==> src/rtl/lc3b_types.sv <==
// Shared LC-3b datapath types for the write-combining line buffer.
// Word, line, mask and state definitions reused by the L1 write path.
package lc3b_types;

  typedef logic [15:0]  lc3b_word;
  typedef logic [127:0] lc3b_line;
  typedef logic [15:0]  lc3b_line_mask;
  typedef logic [2:0]   lc3b_offset;
  typedef logic [11:0]  lc3b_line_tag;

  typedef enum logic [1:0] {
    LMB_IDLE,
    LMB_FILL,
    LMB_DRAIN
  } lmb_state_t;

  localparam lc3b_line_mask LMB_FULL_MASK = 16'hFFFF;

endpackage

==> src/rtl/line_merge_buffer_merge.sv <==
// Byte-enable merge of one 16-bit word into a 128-bit line and its mask.
// Pure combinational; also usable by the L1 write-hit path.
module line_word_merge
  import lc3b_types::*;
(
  input  lc3b_line      line_in,
  input  lc3b_line_mask mask_in,
  input  lc3b_offset    offset,
  input  lc3b_word      data,
  input  logic [1:0]    be,
  output lc3b_line      line_out,
  output lc3b_line_mask mask_out
);

  always_comb begin
    line_out = line_in;
    mask_out = mask_in;
    if (be[0]) begin
      line_out[{offset, 4'd0} +: 8] = data[7:0];
      mask_out[{offset, 1'b0}]      = 1'b1;
    end
    if (be[1]) begin
      line_out[{offset, 4'd8} +: 8] = data[15:8];
      mask_out[{offset, 1'b1}]      = 1'b1;
    end
  end

endmodule

==> src/rtl/line_merge_buffer.sv <==
// Write-combining line assembler: merges byte-enabled word writes into
// one line and drains it to memory over a valid/ready handshake.
module line_merge_buffer
  import lc3b_types::*;
#(
  parameter int TAG_W = 12
) (
  input  logic             clk,
  input  logic             reset_n,
  input  logic             word_valid,
  output logic             word_ready,
  input  logic [TAG_W+3:0] word_addr,
  input  logic [15:0]      word_data,
  input  logic [1:0]       word_be,
  input  logic             flush,
  output logic             line_valid,
  input  logic             line_ready,
  output logic [TAG_W+3:0] line_addr,
  output logic [127:0]     line_data,
  output logic [15:0]      line_mask,
  output logic             empty
);

  lmb_state_t state_q, state_d;

  logic [TAG_W-1:0] tag_q;
  logic [TAG_W-1:0] word_tag;
  lc3b_line         data_q;
  lc3b_line         merged_line;
  lc3b_line_mask    mask_q;
  lc3b_line_mask    merged_mask;

  logic valid_q;
  logic is_idle, is_fill, is_drain;
  logic tag_hit, accept;
  logic load_tag, do_merge, clear;
  logic unused_addr_lsb;

  assign unused_addr_lsb = word_addr[0];

  assign word_tag = word_addr[TAG_W+3:4];
  assign tag_hit  = (word_tag == tag_q);

  assign is_idle  = (state_q == LMB_IDLE);
  assign is_fill  = (state_q == LMB_FILL);
  assign is_drain = (state_q == LMB_DRAIN);

  // flush masks a same-cycle word so the drain always wins
  assign word_ready = is_idle
                   || (is_fill && tag_hit && !flush);
  assign accept     = word_valid && word_ready;
  assign empty      = is_idle;

  assign line_valid = valid_q;
  assign line_addr  = {tag_q, 4'b0000};
  assign line_data  = data_q;
  assign line_mask  = mask_q;

  line_word_merge u_merge (
    .line_in  (data_q),
    .mask_in  (mask_q),
    .offset   (word_addr[3:1]),
    .data     (word_data),
    .be       (word_be),
    .line_out (merged_line),
    .mask_out (merged_mask)
  );

  always_comb begin
    state_d  = state_q;
    load_tag = 1'b0;
    do_merge = 1'b0;
    clear    = 1'b0;
    unique case (1'b1)
      is_idle: begin
        if (accept) begin
          load_tag = 1'b1;
          do_merge = 1'b1;
          state_d  = (merged_mask == LMB_FULL_MASK)
                   ? LMB_DRAIN : LMB_FILL;
        end
      end
      is_fill: begin
        if (flush) begin
          if (mask_q != '0) begin
            state_d = LMB_DRAIN;
          end else begin
            clear   = 1'b1;
            state_d = LMB_IDLE;
          end
        end else if (accept) begin
          do_merge = 1'b1;
          if (merged_mask == LMB_FULL_MASK)
            state_d = LMB_DRAIN;
        end else if (word_valid) begin
          // tag miss: push the line out, requester retries
          state_d = LMB_DRAIN;
        end
      end
      is_drain: begin
        if (line_ready) begin
          clear   = 1'b1;
          state_d = LMB_IDLE;
        end
      end
      default: begin
        state_d = LMB_IDLE;
      end
    endcase
  end

  always_ff @(posedge clk or negedge reset_n) begin
    if (!reset_n) begin
      state_q <= LMB_IDLE;
      valid_q <= 1'b0;
      tag_q   <= '0;
      data_q  <= '0;
      mask_q  <= '0;
    end else begin
      state_q <= state_d;
      valid_q <= (state_d == LMB_DRAIN);
      if (load_tag)
        tag_q <= word_tag;
      if (clear) begin
        data_q <= '0;
        mask_q <= '0;
      end else if (do_merge) begin
        data_q <= merged_line;
        mask_q <= merged_mask;
      end
    end
  end

endmodule

==> config.mk <==
export PLATFORM = ihp-sg13g2
export DESIGN_NAME = line_merge_buffer
export DESIGN_NICKNAME = d
export VERILOG_FILES = /design/src/rtl/lc3b_types.sv /design/src/rtl/line_merge_buffer_merge.sv /design/src/rtl/line_merge_buffer.sv
export SDC_FILE = /design/constraint.sdc
export NUM_CORES = 1
export LEC_CHECK = 0
export BUFFER_PORTS_ARGS = -buffer_cell sg13g2_buf_2
export CAP_MARGIN = 30
export CORE_ASPECT_RATIO = 1.4
export CORE_MARGIN = 17
export CORE_UTILIZATION = 54
export DETAILED_ROUTE_END_ITERATION = 8
export PLACE_DENSITY = 0.82
export SLEW_MARGIN = 5
export SYNTH_ARGS = -nofsm -noshare
export SYNTH_HDL_FRONTEND = slang
export SYNTH_SLANG_ARGS = --single-unit
==> constraint.sdc <==
create_clock -name clk -period 1.7 [get_ports clk]
set_input_delay 0.34 -clock clk [delete_from_list [all_inputs] [get_ports clk]]
set_output_delay 0.34 -clock clk [all_outputs]
set_load 0.01 [all_outputs]
# After elaboration in Yosys (flattened, before gate mapping)
# Cells that the tools add are included.
# op_classes
n_bitwise	2
shift	4
muxes	31
addsub	2
n_eq_ne	5
reduce_logical	10
order_cmp	4
# op_table
op	count
$mux 128	4
$bwmux 128	2
$shift 8x9->128 const A	2
$shiftx 8x9->128	2
$mux 16	4
$neg 7->9	2
$eq 16x16->1 const B	1
$mux 2	8
$or 16x15->16	1
$or 16x16->16	1
$reduce_bool 16->1	1
$eq 12x12->1	1
$lt 4x5->1 const B	2
$ge 4x1->1 const B	2
$mux 1	8
$demux 1 s3	2
$pmux 2 s3	1
$logic_and 1x1->1	5
$eq 2x2->1 const B	2
$pmux 1 s2	2
$eq 2x1->1 const B	1
$logic_not 2->1	1
$reduce_bool 2->1	1
$logic_not 1->1	1
$logic_or 1x1->1	1
# word_totals
regBits	159
input_bits	39
elab_cells	63

# Depth between registers and ports, before layout
# Gate-level depths: netlist of run 1.
# depth
depth_word	14
ltp_mapped	9
mapped_depth_nobuf	6

# Hierarchy
# From an unflattened synthesis of run 1, not the netlist that was laid out.
# hier_totals
hier_cells	731
area_unflattened_um2	16044.7
# by_module_without_submodules
module	area_per_inst_um2	n_inst	cells_per_inst	seq_area_each_um2
line_merge_buffer	13109.0	1	547	7740.2
line_word_merge	2935.7	1	184	0.0

# Worst setup path after synthesis of run 1
# No wires, ideal clock.
# synth_path
path_type	input port to flip-flop
from	input port word_addr[14]
to	register data_q[112], in the netlist line_data[112]
setup_time_ns	0.122
required_time_ns	1.578
arrival_ns	1.332
path_buffers	1
slack_ns	0.246
path_stages	7
path_cell_list	xnor2_1 -> nand4_1 -> or4_1 -> a21oi_1 -> and2_1 -> buf_2 -> mux2_1
# synth_between
elab_chain_len	9
# synth_rtl
element	line_no	source
start: declaration	line_merge_buffer.sv:12	input logic [TAG_W+3:0] word_addr,
$eq 12x12->1 *	line_merge_buffer.sv:42	assign tag_hit = (word_tag == tag_q);
$logic_and 1x1->1 * (2 in series)	line_merge_buffer.sv:50	|| (is_fill && tag_hit && !flush);
$logic_or 1x1->1 *	line_merge_buffer.sv:50	
$logic_and 1x1->1 *	line_merge_buffer.sv:51	assign accept = word_valid && word_ready;
$mux 1 *	line_merge_buffer.sv:76, line_merge_buffer.sv:91	
$mux 1	line_merge_buffer.sv:84	if (flush) begin
$pmux 1 s2 *	line_merge_buffer.sv:74	unique case (1'b1)
$reduce_bool 2->1 (no source line) *	-	
end signal: assignment	line_merge_buffer.sv:128	data_q <= merged_line;
end: declaration	line_merge_buffer.sv:28	lc3b_line data_q;
# Mark *: on every way between the ends. The rest lies on a longest branch, timed or not.
# A chain may end at the register's enable or synchronous reset.

# Worst setup path after layout of run 1
# layout_path
from	register tag_q[2]
to	output port word_ready
# layout_between
elab_chain_len	4
# layout_rtl
element	line_no	source
start: declaration	line_merge_buffer.sv:26	logic [TAG_W-1:0] tag_q;
start signal: assignment	line_merge_buffer.sv:123	tag_q <= word_tag;
$eq 12x12->1	line_merge_buffer.sv:42	
$logic_and 1x1->1 (2 in series)	line_merge_buffer.sv:50	
$logic_or 1x1->1	line_merge_buffer.sv:50	
end: declaration	line_merge_buffer.sv:11	output logic word_ready,
# Every way passes these cells.

==> results.md, run 1 <==
* Violated checks: fanout limit
* Setup crit start kind: register
* Avg WL per Cell at 29.9 um
* Routed wire length on Metal4 at about 810 um
* Rel. slew slack at 88.1%
* Tightest Hold Check Type: in -> reg
* Number of fill cells at between 1k and 1.5k
* CP delay by family, top: simple AND/OR/NAND/NOR gates
* Final hold violations at 0
* Metal3 routed WL at 13,300 um
* H-tree Lvls at 5
* Tmin final at roughly 1.6 ns
* Tcrit/Tclk final at 96.3%
* Num Clock Sinks at about 160
* Post-synth top area share at a little under three fifths
* Netlist Area Pre-Place at ~0.013 mm^2
* Critical Path AT at 1.30 ns
* Drt initial violations at 370
* Diodes inserted at 0
* Vias after detailed routing at just over 6k
* Pwr per Cell Area at 846 mW/mm^2
* DR pass1 iterations at 5
* CP Class: reg -> out
* Layout area overhead at 27.7%
* Full die area at 0.0369 mm^2
* Crit-path max FO at 3
* Share of layout cells above drive strength 1 at roughly 28%
* Synthesis-stage register bit count at 158
* Worst-margin pin slew at about 0.3 ns
* Cells along the critical path: xnor2_1, nand4_1, or4_1, nand2_2, buf_8
* Post-route DRC at 0
* Yosys warnings at 1
* Vias in the first global route at between 6k and 7k
* # setup viols final at 0
* Synthesized instance count at 718
* Cell with the most instances after synthesis: dfrbpq_1
* Clk_skew at 0.0113 ns
* Final ANT Viol Nets at 0
* Total Power at 14.5 mW
* Fin nets at ~1.1k
* Area leader, netlist: dfrbpq_1
* Critical Path Slowest Stage Cell: or4_1
* CP endpoint kind: primary output
* Netlist cell types at 26
* Max Cap Violations at 0
* Slew Limit Fails at 0
* GR Overflow Total at 0
* Antenna violations before repair at 0
* Max-fanout violation count at 1
* Core box area at approximately 0.024 mm^2
* Metal2 WL at roughly 16,000 um
* Status: complete, but fails checks
* Clock Tree Root: buf_8
* Final setup TNS at 0 ns
* Gr usage total at between 10% and 20%
* IO Pins at just over 200
* Dominant cells by area after synthesis: dfrbpq_1 58%, mux2_1 11%, and2_1 6.1%, a21oi_1 4.5%, nand2_1 3.9%
* Post-synth top cells: 158 x dfrbpq_1, 90 x and2_1, 78 x mux2_1
* Final core area utilization at a little under three quarters
* First-pass GRT wire length at about 45,000 um
* Max stage delay on crit path at 0.23 ns
* CTS tree: built
* Required time worst endpoint at 1.36 ns
* Initial Util at 55.8%
* N_taps at 0
* Via density at between 5 and 6
* Final WS setup at about 0.063 ns
* Die W at around 170 um
* Worst-skew pair later-pin latency at ~0.37 ns
* Crit path buffers/inverters at 1
* Max VDD drop at 0.0273 V
* IO buf count at just under 200
* Post-Place Setup Slack at -0.0333 ns
* Largest net degree at the start of global routing at 17
* Max Fclk at between 600 and 700 MHz
* Syn Area/Cell at ~19 um^2
* Die span in y at 221 um
* Leak at between 500 and 600 nW
* CTS Buf Count at 49
* Dpl hpwl at 23,600 um
* Max clock buf depth at 3
* Synth Flop Type: dfrbpq_1
* Placer congestion estimate at 0.582
* Rows at 48
* Hold_buf cts at 0
* Sequential area share after synthesis at a little under three fifths
* Clock-pin slew on the worst setup and hold paths at 0.03 ns
* Final WL at ~30,000 um
-- final cells by class --
cell class / instances / area (um^2) / area share, %
Sequential cell: 158 / 7740 / 45.1
Multi-Input combinational cell: 472 / 5040 / 29.3
Timing Repair Buffer: 307 / 2740 / 16.0
Clock buffer: 49 / 1500 / 8.76
Inverter: 20 / 109 / 0.634
Tie cell: 4 / 29.0 / 0.169
Clock inverter: 2 / 10.9 / 0.0634
-- final timing paths --
kind	from	end	slack [ns]	cells after the start
min reg2reg	line_data[8]	line_data[8]	0.29	2
max reg2reg	tag_q[2]	line_data[11]	0.09	9
min	word_data[4]	line_data[4]	0.16	3
min in group asynchronous	reset_n	line_data[60]	0.33	2
max	tag_q[2]	word_ready	0.06	5
max in group asynchronous	reset_n	line_data[74]	0.90	4
-- cell usage in the layout, fill, tap and decap left out, types with 5 or more instances in the layout --
cell and instances:
a21oi_1 66, buf_8 36, dfrbpq_1 158, and2_1 90, buf_4 11, a22oi_1 5
nor4_1 5, a21oi_2 7, nor2b_1 6, a21o_1 5, buf_1 81, buf_2 212
xnor2_1 12, nand4_1 6, mux2_1 78, inv_1 22, nand2_1 71, o21ai_1 25
nand2b_1 49, nand3_1 32, buf_16 16
-- routing by layer --
metal | track usage, % | vias up | part of all wire [%]
Metal1 | - | 3099 | -
Metal2 | 28.8 | 2798 | 53
Metal3 | 16.6 | 143 | 44
Metal4 | 0.112 | 2 | 2.7
Metal5 | 0 | - | 0.017
-- sequential cells by signal (all words and copies together), names as in the netlist --
| signal | count |
|---|---|
| tag_q | 12 |
| state_q | 2 |
| line_mask | 16 |
| line_data | 128 |
-- cells by family (layout without fill, tap and decap cells) --
logic type | Yosys count | count (layout) | synth area share (%)
AO/OA/AOI/OAI | 108 | 108 | 7.77
XOR/XNOR | 12 | 12 | 1.30
buffers and inverters | 87 | 378 | 5.10
flip-flops | 158 | 158 | 57.5
multiplexers | 78 | 78 | 10.5
other | 1 | 4 | 0.0540
AND/OR/NAND/NOR | 274 | 274 | 17.7
-- worst reg2reg max path: cells and delay by family, from the launching register on --
kind	cells	stage delay, ns
xor gates and xnor gates	1	0.14
buffers and inverters	3	0.39
DFF	1	0.20
AOI/OAI and AO/OA	2	0.21
and+or+nand+nor	3	0.54
-- what timing repair did --
| action | CTS | global route |
|---|---|---|
| endpoints found under the setup margin | 1 | 21 |
| pin swaps | 1 | 7 |
| resized for setup | 1 | 4 |
| setup buffers | 1 | 10 |
-- through the flow --
| step | std cells | instance area (um^2) | hold slack (ns) |
|---|---|---|---|
| finish | 1012 | 17200 | 0.161 |
| detailed placement | 950 | 15500 | 0.287 |
| global route | 1012 | 17200 | 0.125 |
| global placement | 950 | 15500 | 0.281 |
| floorplan | 721 | 13500 | 0.297 |
| CTS | 1002 | 17100 | 0.131 |
-- where the power goes --
part / internal [mW] / total, mW / switching (mW)
logic: 1.59 / 3.19 / 1.60
clock network: 2.79 / 4.00 / 1.21
registers: 6.79 / 7.33 / 0.532
total: 11.2 / 14.5 / 3.35
No activity file was read; power rests on OpenSTA's default activity.
==> run 2, diff against run 1 <==
Settings changed: CAP_MARGIN 30 to 20, CORE_UTILIZATION 54 to 30, PLACE_DENSITY 0.82 to unset.
Clock period 1.7 ns to 1.6 ns, I/O delays scaled along.
==> results.md, run 2 (synthesis results as in run 1) <==
* Status: complete, but fails checks
* Violated checks: fanout limit, setup timing
* Num Clock Sinks at 158 (unchanged)
* Max Fclk at approximately 560 MHz
* Clock-pin slew on the worst setup and hold paths at 0.03 ns (about the same)
* Layout area overhead at 37.7%
* IO buf count at 196 (unchanged)
* Worst-margin pin slew at 0.282 ns (-0.0174 ns)
* Rel. slew slack at 88.7% (+0.69 points)
* Rows at 65 (+35%)
* Setup crit start kind: register
* Worst-skew pair later-pin latency at 0.38 ns (about the same)
* Final non-filler cell total at 1,104 (+9.1%)
* Final core area utilization at 42.2% (-29 points)
* Max-fanout violation count at 1 (unchanged)
* Number of fill cells at 2,652 (+160%)
* Tcrit/Tclk final at 112%
* Fin nets at 1,143 (+8.8%)
* Share of layout cells above drive strength 1 at 36.4% (+8.2 points)
* RSZ-0062 raised after global routing: true
* Max Cap Violations at 0 (unchanged)
* GR Overflow Total at 0 (unchanged)
* Placed cell count at 986 (+3.8%)
* Core box area at 0.0439 mm^2 (+82%)
* Drt initial violations at 397 (+7.3%)
* Via density at 5.83 (-2.4%)
* # setup viols final at 3 (+3)
* H-tree Lvls at 5 (unchanged)
* Clock Tree Root: buf_8
* Clk_skew at 0.0228 ns (+0.0115 ns)
* Final ANT Viol Nets at 0 (unchanged)
* Final WS setup at -0.191 ns (-0.255 ns)
* Leak at 1720 nW (+200%)
* Pwr per Cell Area at 867 mW/mm^2 (+2.5%)
* Commonest non-fill, non-tap cells in the layout: 224 x buf_2, 144 x dfrbpq_1, 137 x buf_1, 88 x and2_1, 78 x mux2_1
* N_taps at 0 (unchanged)
* Tightest Hold Check Type: in -> reg
* Post-route DRC at 0 (unchanged)
* Critical path launch point: tag_q[10]
* Vias in the first global route at 6,546 (+5.8%)
* DR pass1 iterations at 4 (-1)
* Final WL at 35,100 um (+16%)
* Largest net degree at the start of global routing at 17 (unchanged)
* Max VDD drop at 0.0132 V (-52%)
* Initial Util at 30.7% (-25 points)
* Die W at 213 um (+27%)
* R2R Path Start: tag_q[6]
* Hold_buf cts at 0 (unchanged)
* Dpl hpwl at 26,400 um (+12%)
* Die span in y at 285 um (+29%)
* Fin Hold WS at 0.137 ns (-0.0239 ns)
* Tmin final at around 1.8 ns
* IO Pins at 202 (unchanged)
* Required time worst endpoint at 1.28 ns (-0.08 ns)
* Final hold violations at 0 (unchanged)
* Gr usage total at 7.49% (-3.5 points)
* Commonest non-fill, non-tap cell in the layout: buf_2
* CP endpoint kind: primary output
* Critical Path AT at 1.47 ns (+0.17 ns)
* Placer congestion estimate at 0.535 (-8.1%)
* CTS tree: built
* Vias after detailed routing at 6,432 (+6.5%)
* Diodes inserted at 0 (unchanged)
* Antenna violations before repair at 0 (unchanged)
* Avg WL per Cell at 31.8 um (+6.4%)
* Full die area at 0.0606 mm^2 (+64%)
* Max FFs per register at 128 (unchanged)
* Hold path start: word_data[5]
* Crit-path max FO at 3 (unchanged)
* Max clock buf depth at 3 (unchanged)
* Slew Limit Fails at 0 (unchanged)
* CTS Buf Count at 49 (unchanged)
* CP Class: reg -> out
* Total Power at 16.1 mW (+11%)
* First-pass GRT wire length at 50,000 um (+10%)
## run 2: cell types whose count changed in the layout (fill, tap and decap cells not counted), sizes merged
| cell | delta |
|---|---|
| buf | +92 |
## run 2: critical path, stage by stage (launching register included)
cell and delay, ns:
dfrbpq_2 0.20, buf_1 0.07, buf_1 0.07, buf_1 0.06
buf_1 0.07, buf_1 0.08, buf_1 0.07, buf_1 0.07
buf_1 0.08, buf_1 0.07, buf_1 0.08, buf_1 0.09
buf_2 0.09
## run 2: power breakdown
group | total, mW | internal, mW | switching, mW
clock network | 4.30 | 2.97 | 1.33
logic | 3.95 | 2.00 | 1.95
registers | 7.80 | 7.25 | 0.548
total | 16.1 | 12.2 | 3.83
## run 2: worst paths after layout
check	end	slack [ns]	depth (start not counted)
worst max-delay path	line_addr[14]	-0.19	12
worst min-delay path	line_data[5]	0.14	3
worst max register to register	line_data[6]	0.01	10
worst min register to register	line_data[13]	0.29	2
max in group asynchronous	line_data[27]	0.81	3
min in group asynchronous	line_data[91]	0.32	2
## run 2: per-layer routing
| layer | GRT usage (%) | vias up | routed length (um) |
|---|---|---|---|
| Metal1 | - | 3287 | - |
| Metal2 | 19.3 | 2969 | 19000 |
| Metal3 | 11.1 | 172 | 14600 |
| Metal4 | 0.381 | 4 | 1490 |
| Metal5 | 0 | - | 1 |
## run 2: final cells by class
class	count	area (um^2)	area share [%]
Clock buffer	49	1500	8.12
Clock inverter	2	10.9	0.0588
Inverter	20	109	0.588
Multi-Input combinational cell	472	5340	28.8
Sequential cell	158	7770	41.9
Tie cell	4	29.0	0.157
Timing Repair Buffer	399	3770	20.3
## run 2: repair_timing
item | in CTS | in global routing
hold endpoints to repair | 0 | 0
setup endpoints to repair | 34 | 139
setup buffers | 38 | 88
pin swaps | 12 | 48
resized for setup | 19 | 100
## run 2: per-stage QoR
step	setup WS, ns	area [um^2]	setup TNS (ns)
after floorplan	0.166	13500	0
after global placement	-0.140	15900	-6.23
after detailed placement	-0.161	15900	-7.41
after CTS	-0.0549	17800	-0.109
after global routing	-0.367	18500	-10.28
final	-0.191	18500	-0.343
==> run 3, diff against run 2 <==
--- a/config.mk
+++ b/config.mk
@@ -7,3 +7,2 @@
 export LEC_CHECK = 0
-export BUFFER_PORTS_ARGS = -buffer_cell sg13g2_buf_2
 export CAP_MARGIN = 20
@@ -13,2 +12,3 @@
 export DETAILED_ROUTE_END_ITERATION = 8
+export DONT_BUFFER_PORTS = 1
 export SLEW_MARGIN = 5
==> constraint.sdc (replaced) <==
create_clock -name clk -period 1.6 [get_ports clk]
set_input_delay 0.08 -clock clk [delete_from_list [all_inputs] [get_ports clk]]
set_output_delay 0.08 -clock clk [all_outputs]
set_load 0.01 [all_outputs]
==> results.md, run 3 (synthesis results as in run 1) <==
* Worst-margin pin slew at 0.404 ns (+0.122 ns)
* Dpl hpwl at 24,200 um (-8.5%)
* Rel. slew slack at 83.9% (-4.9 points)
* Max clock buf depth at 3 (unchanged)
* Status: complete, but fails checks
* Tmin final at 1.53 ns (-0.261 ns)
* Critical Path Slowest Stage Cell: or4_1
* Placer congestion estimate at 0.529 (-1.2%)
* Placed inst area at 0.0137 mm^2 (-14%)
* Max-fanout violation count at 2 (+1)
* Total Power at 14.7 mW (-8.3%)
* Num Clock Sinks at 158 (unchanged)
* IO buf count at 0 (-100%)
* Max VDD drop at 0.00902 V (-32%)
* Critical Path AT at 1.78 ns (+0.31 ns)
* Final hold violations at 147 (+147)
* Die span in y at 285 um (unchanged)
* First-pass GRT wire length at 47,800 um (-4.5%)
* Max Cap Violations at 0 (unchanged)
* Metal3 routed WL at 14,500 um (-1.1%)
* IO Pins at 202 (unchanged)
* CP Class: reg -> reg
* Design area at 0.0159 mm^2 (-14%)
* Avg WL per Cell at 39.7 um (+25%)
* Layout area overhead at 18.4%
* Routed wire length on Metal4 at 1190 um (-20%)
* Setup crit start kind: register
* Max FFs per register at 128 (unchanged)
* Worst-skew pair later-pin latency at 0.37 ns (about the same)
* CTS Buf Count at 49 (unchanged)
* RSZ-0062 raised after global routing: true
* Crit-path max FO at 8 (+5)
* Clk_skew at 0.00727 ns (-0.0156 ns)
* Required time worst endpoint at 1.85 ns (+0.57 ns)
* Vias in the first global route at 5,560 (-15%)
* Clock-pin slew on the worst setup and hold paths at 0.03 ns (about the same)
* Crit path buffers/inverters at 1 (-11)
* Core box area at 0.0439 mm^2 (unchanged)
* Max stage delay on crit path at 0.30 ns (+0.10 ns)
* Final WL at 33,600 um (-4.2%)
* Full die area at 0.0606 mm^2 (unchanged)
* N_taps at 0 (unchanged)
* CTS tree: built
* Post-route DRC at 0 (unchanged)
* Final ANT Viol Nets at 0 (unchanged)
* Drt initial violations at 348 (-12%)
* Diodes inserted at 0 (unchanged)
* Max Used Layer: Metal4
* Tcrit/Tclk final at 95.6% (-16 points)
* Share of layout cells above drive strength 1 at 10.4% (-26 points)
* CP delay by family, top: simple AND/OR/NAND/NOR gates
* Max Fclk at 653 MHz (+17%)
* Cells along the critical path: xnor2_1, nand4_1, or4_1, nand2_1, nand3_1, buf_2, mux2_1
* H-tree Lvls at 5 (unchanged)
* Tightest Hold Check Type: in -> async
* Fin nets at 886 (-22%)
* Rows at 65 (unchanged)
* Pwr per Cell Area at 924 mW/mm^2 (+6.6%)
* Flop2flop setup slack at 0.07 ns (+0.06 ns)
* Metal2 WL at 18,000 um (-5.4%)
* Slew Limit Fails at 0 (unchanged)
* Multi-input gate area at 0.00505 mm^2 (-5.3%)
* Clock Tree Root: buf_8
* Gr usage total at 7.30% (-0.19 points)
* CP endpoint kind: register
* Violated checks: hold timing, fanout limit
* Via density at 6.55 (+12%)
* FF+latch area at 0.00774 mm^2 (-0.33%)
* Vias after detailed routing at 5,544 (-14%)
* Die W at 213 um (unchanged)
* GR Overflow Total at 0 (unchanged)
* Number of fill cells at 2,712 (+2.3%)
* Fin Hold WS at -0.152 ns (-0.289 ns)
* Commonest non-fill, non-tap cell in the layout: dfrbpq_1
* Initial Util at 30.7% (unchanged)
* # setup viols final at 0 (-3)
* Largest net degree at the start of global routing at 159 (+142)
* Antenna violations before repair at 0 (unchanged)
* DR pass1 iterations at 4 (unchanged)
* Commonest non-fill, non-tap cells in the layout: 158 x dfrbpq_1, 88 x and2_1, 80 x buf_1, 78 x mux2_1, 72 x nand2_1
* Leak at 1850 nW (+7.5%)
==> run 3: changes by cell type in the layout (fill, tap and decap cells not counted), moves of 19 or more <==
cell / previous run / this run
nand2_2: 35 / 0
buf_1: 137 / 80
buf_2: 224 / 15
a21oi_1: 40 / 65
dlygate4sd3_1: 0 / 37
a21oi_2: 33 / 8
nand2_1: 37 / 72
buf_8: 54 / 35
==> run 3: worst paths after layout <==
kind,start,to,cells after the start
max in group asynchronous,reset_n,tag_q[0],1
setup / recovery,tag_q[4],line_data[23],7
min in group clk,word_addr[2],line_mask[2],3
setup reg to reg,tag_q[4],line_data[23],7
hold reg to reg,line_mask[8],line_mask[8],2
hold / removal,reset_n,line_data[125],0
==> run 3: repair_timing <==
item | CTS | global route
pin swaps | 0 | 10
gates resized for setup | 2 | 13
hold buffers | 35 | 2
endpoints found under the setup margin | 48 | 97
setup buffers | 0 | 9
endpoints found under the hold margin | 186 | 9
==> run 3: power by group <==
part           internal [mW]  switching [mW]  total, mW
Clock                   2.97            1.34       4.31
Combinational           1.11            1.23       2.34
Sequential              7.22           0.842       8.07
==> run 3: layout make-up <==
cell class / instances / area share [%]
clock buffers: 49 / 9.44
clock inverters: 2 / 0.0683
inverters: 20 / 0.683
multi-input cells: 472 / 31.7
flip-flops and latches: 158 / 48.6
tie cells: 4 / 0.182
repair buffers: 142 / 9.32
==> run 3: through the flow <==
stage               std cells  TNS, ns  worst slack [ns]  utilization (%)
floorplan                 721        0             0.260                -
global placement          749   -0.829           -0.0379             31.2
detailed placement        749    -1.06           -0.0675             31.2
CTS                       835        0            0.0253             36.0
global route              847   -0.210           -0.0285             36.3
finish                    847        0            0.0697             36.3
==> run 3: per-layer routing <==
layer / GRT usage (%) / up-vias
Metal2: 18.8 / 2645
Metal1: - / 2765
Metal5: 0 / -
Metal3: 11.0 / 134
Metal4: 0.194 / 0
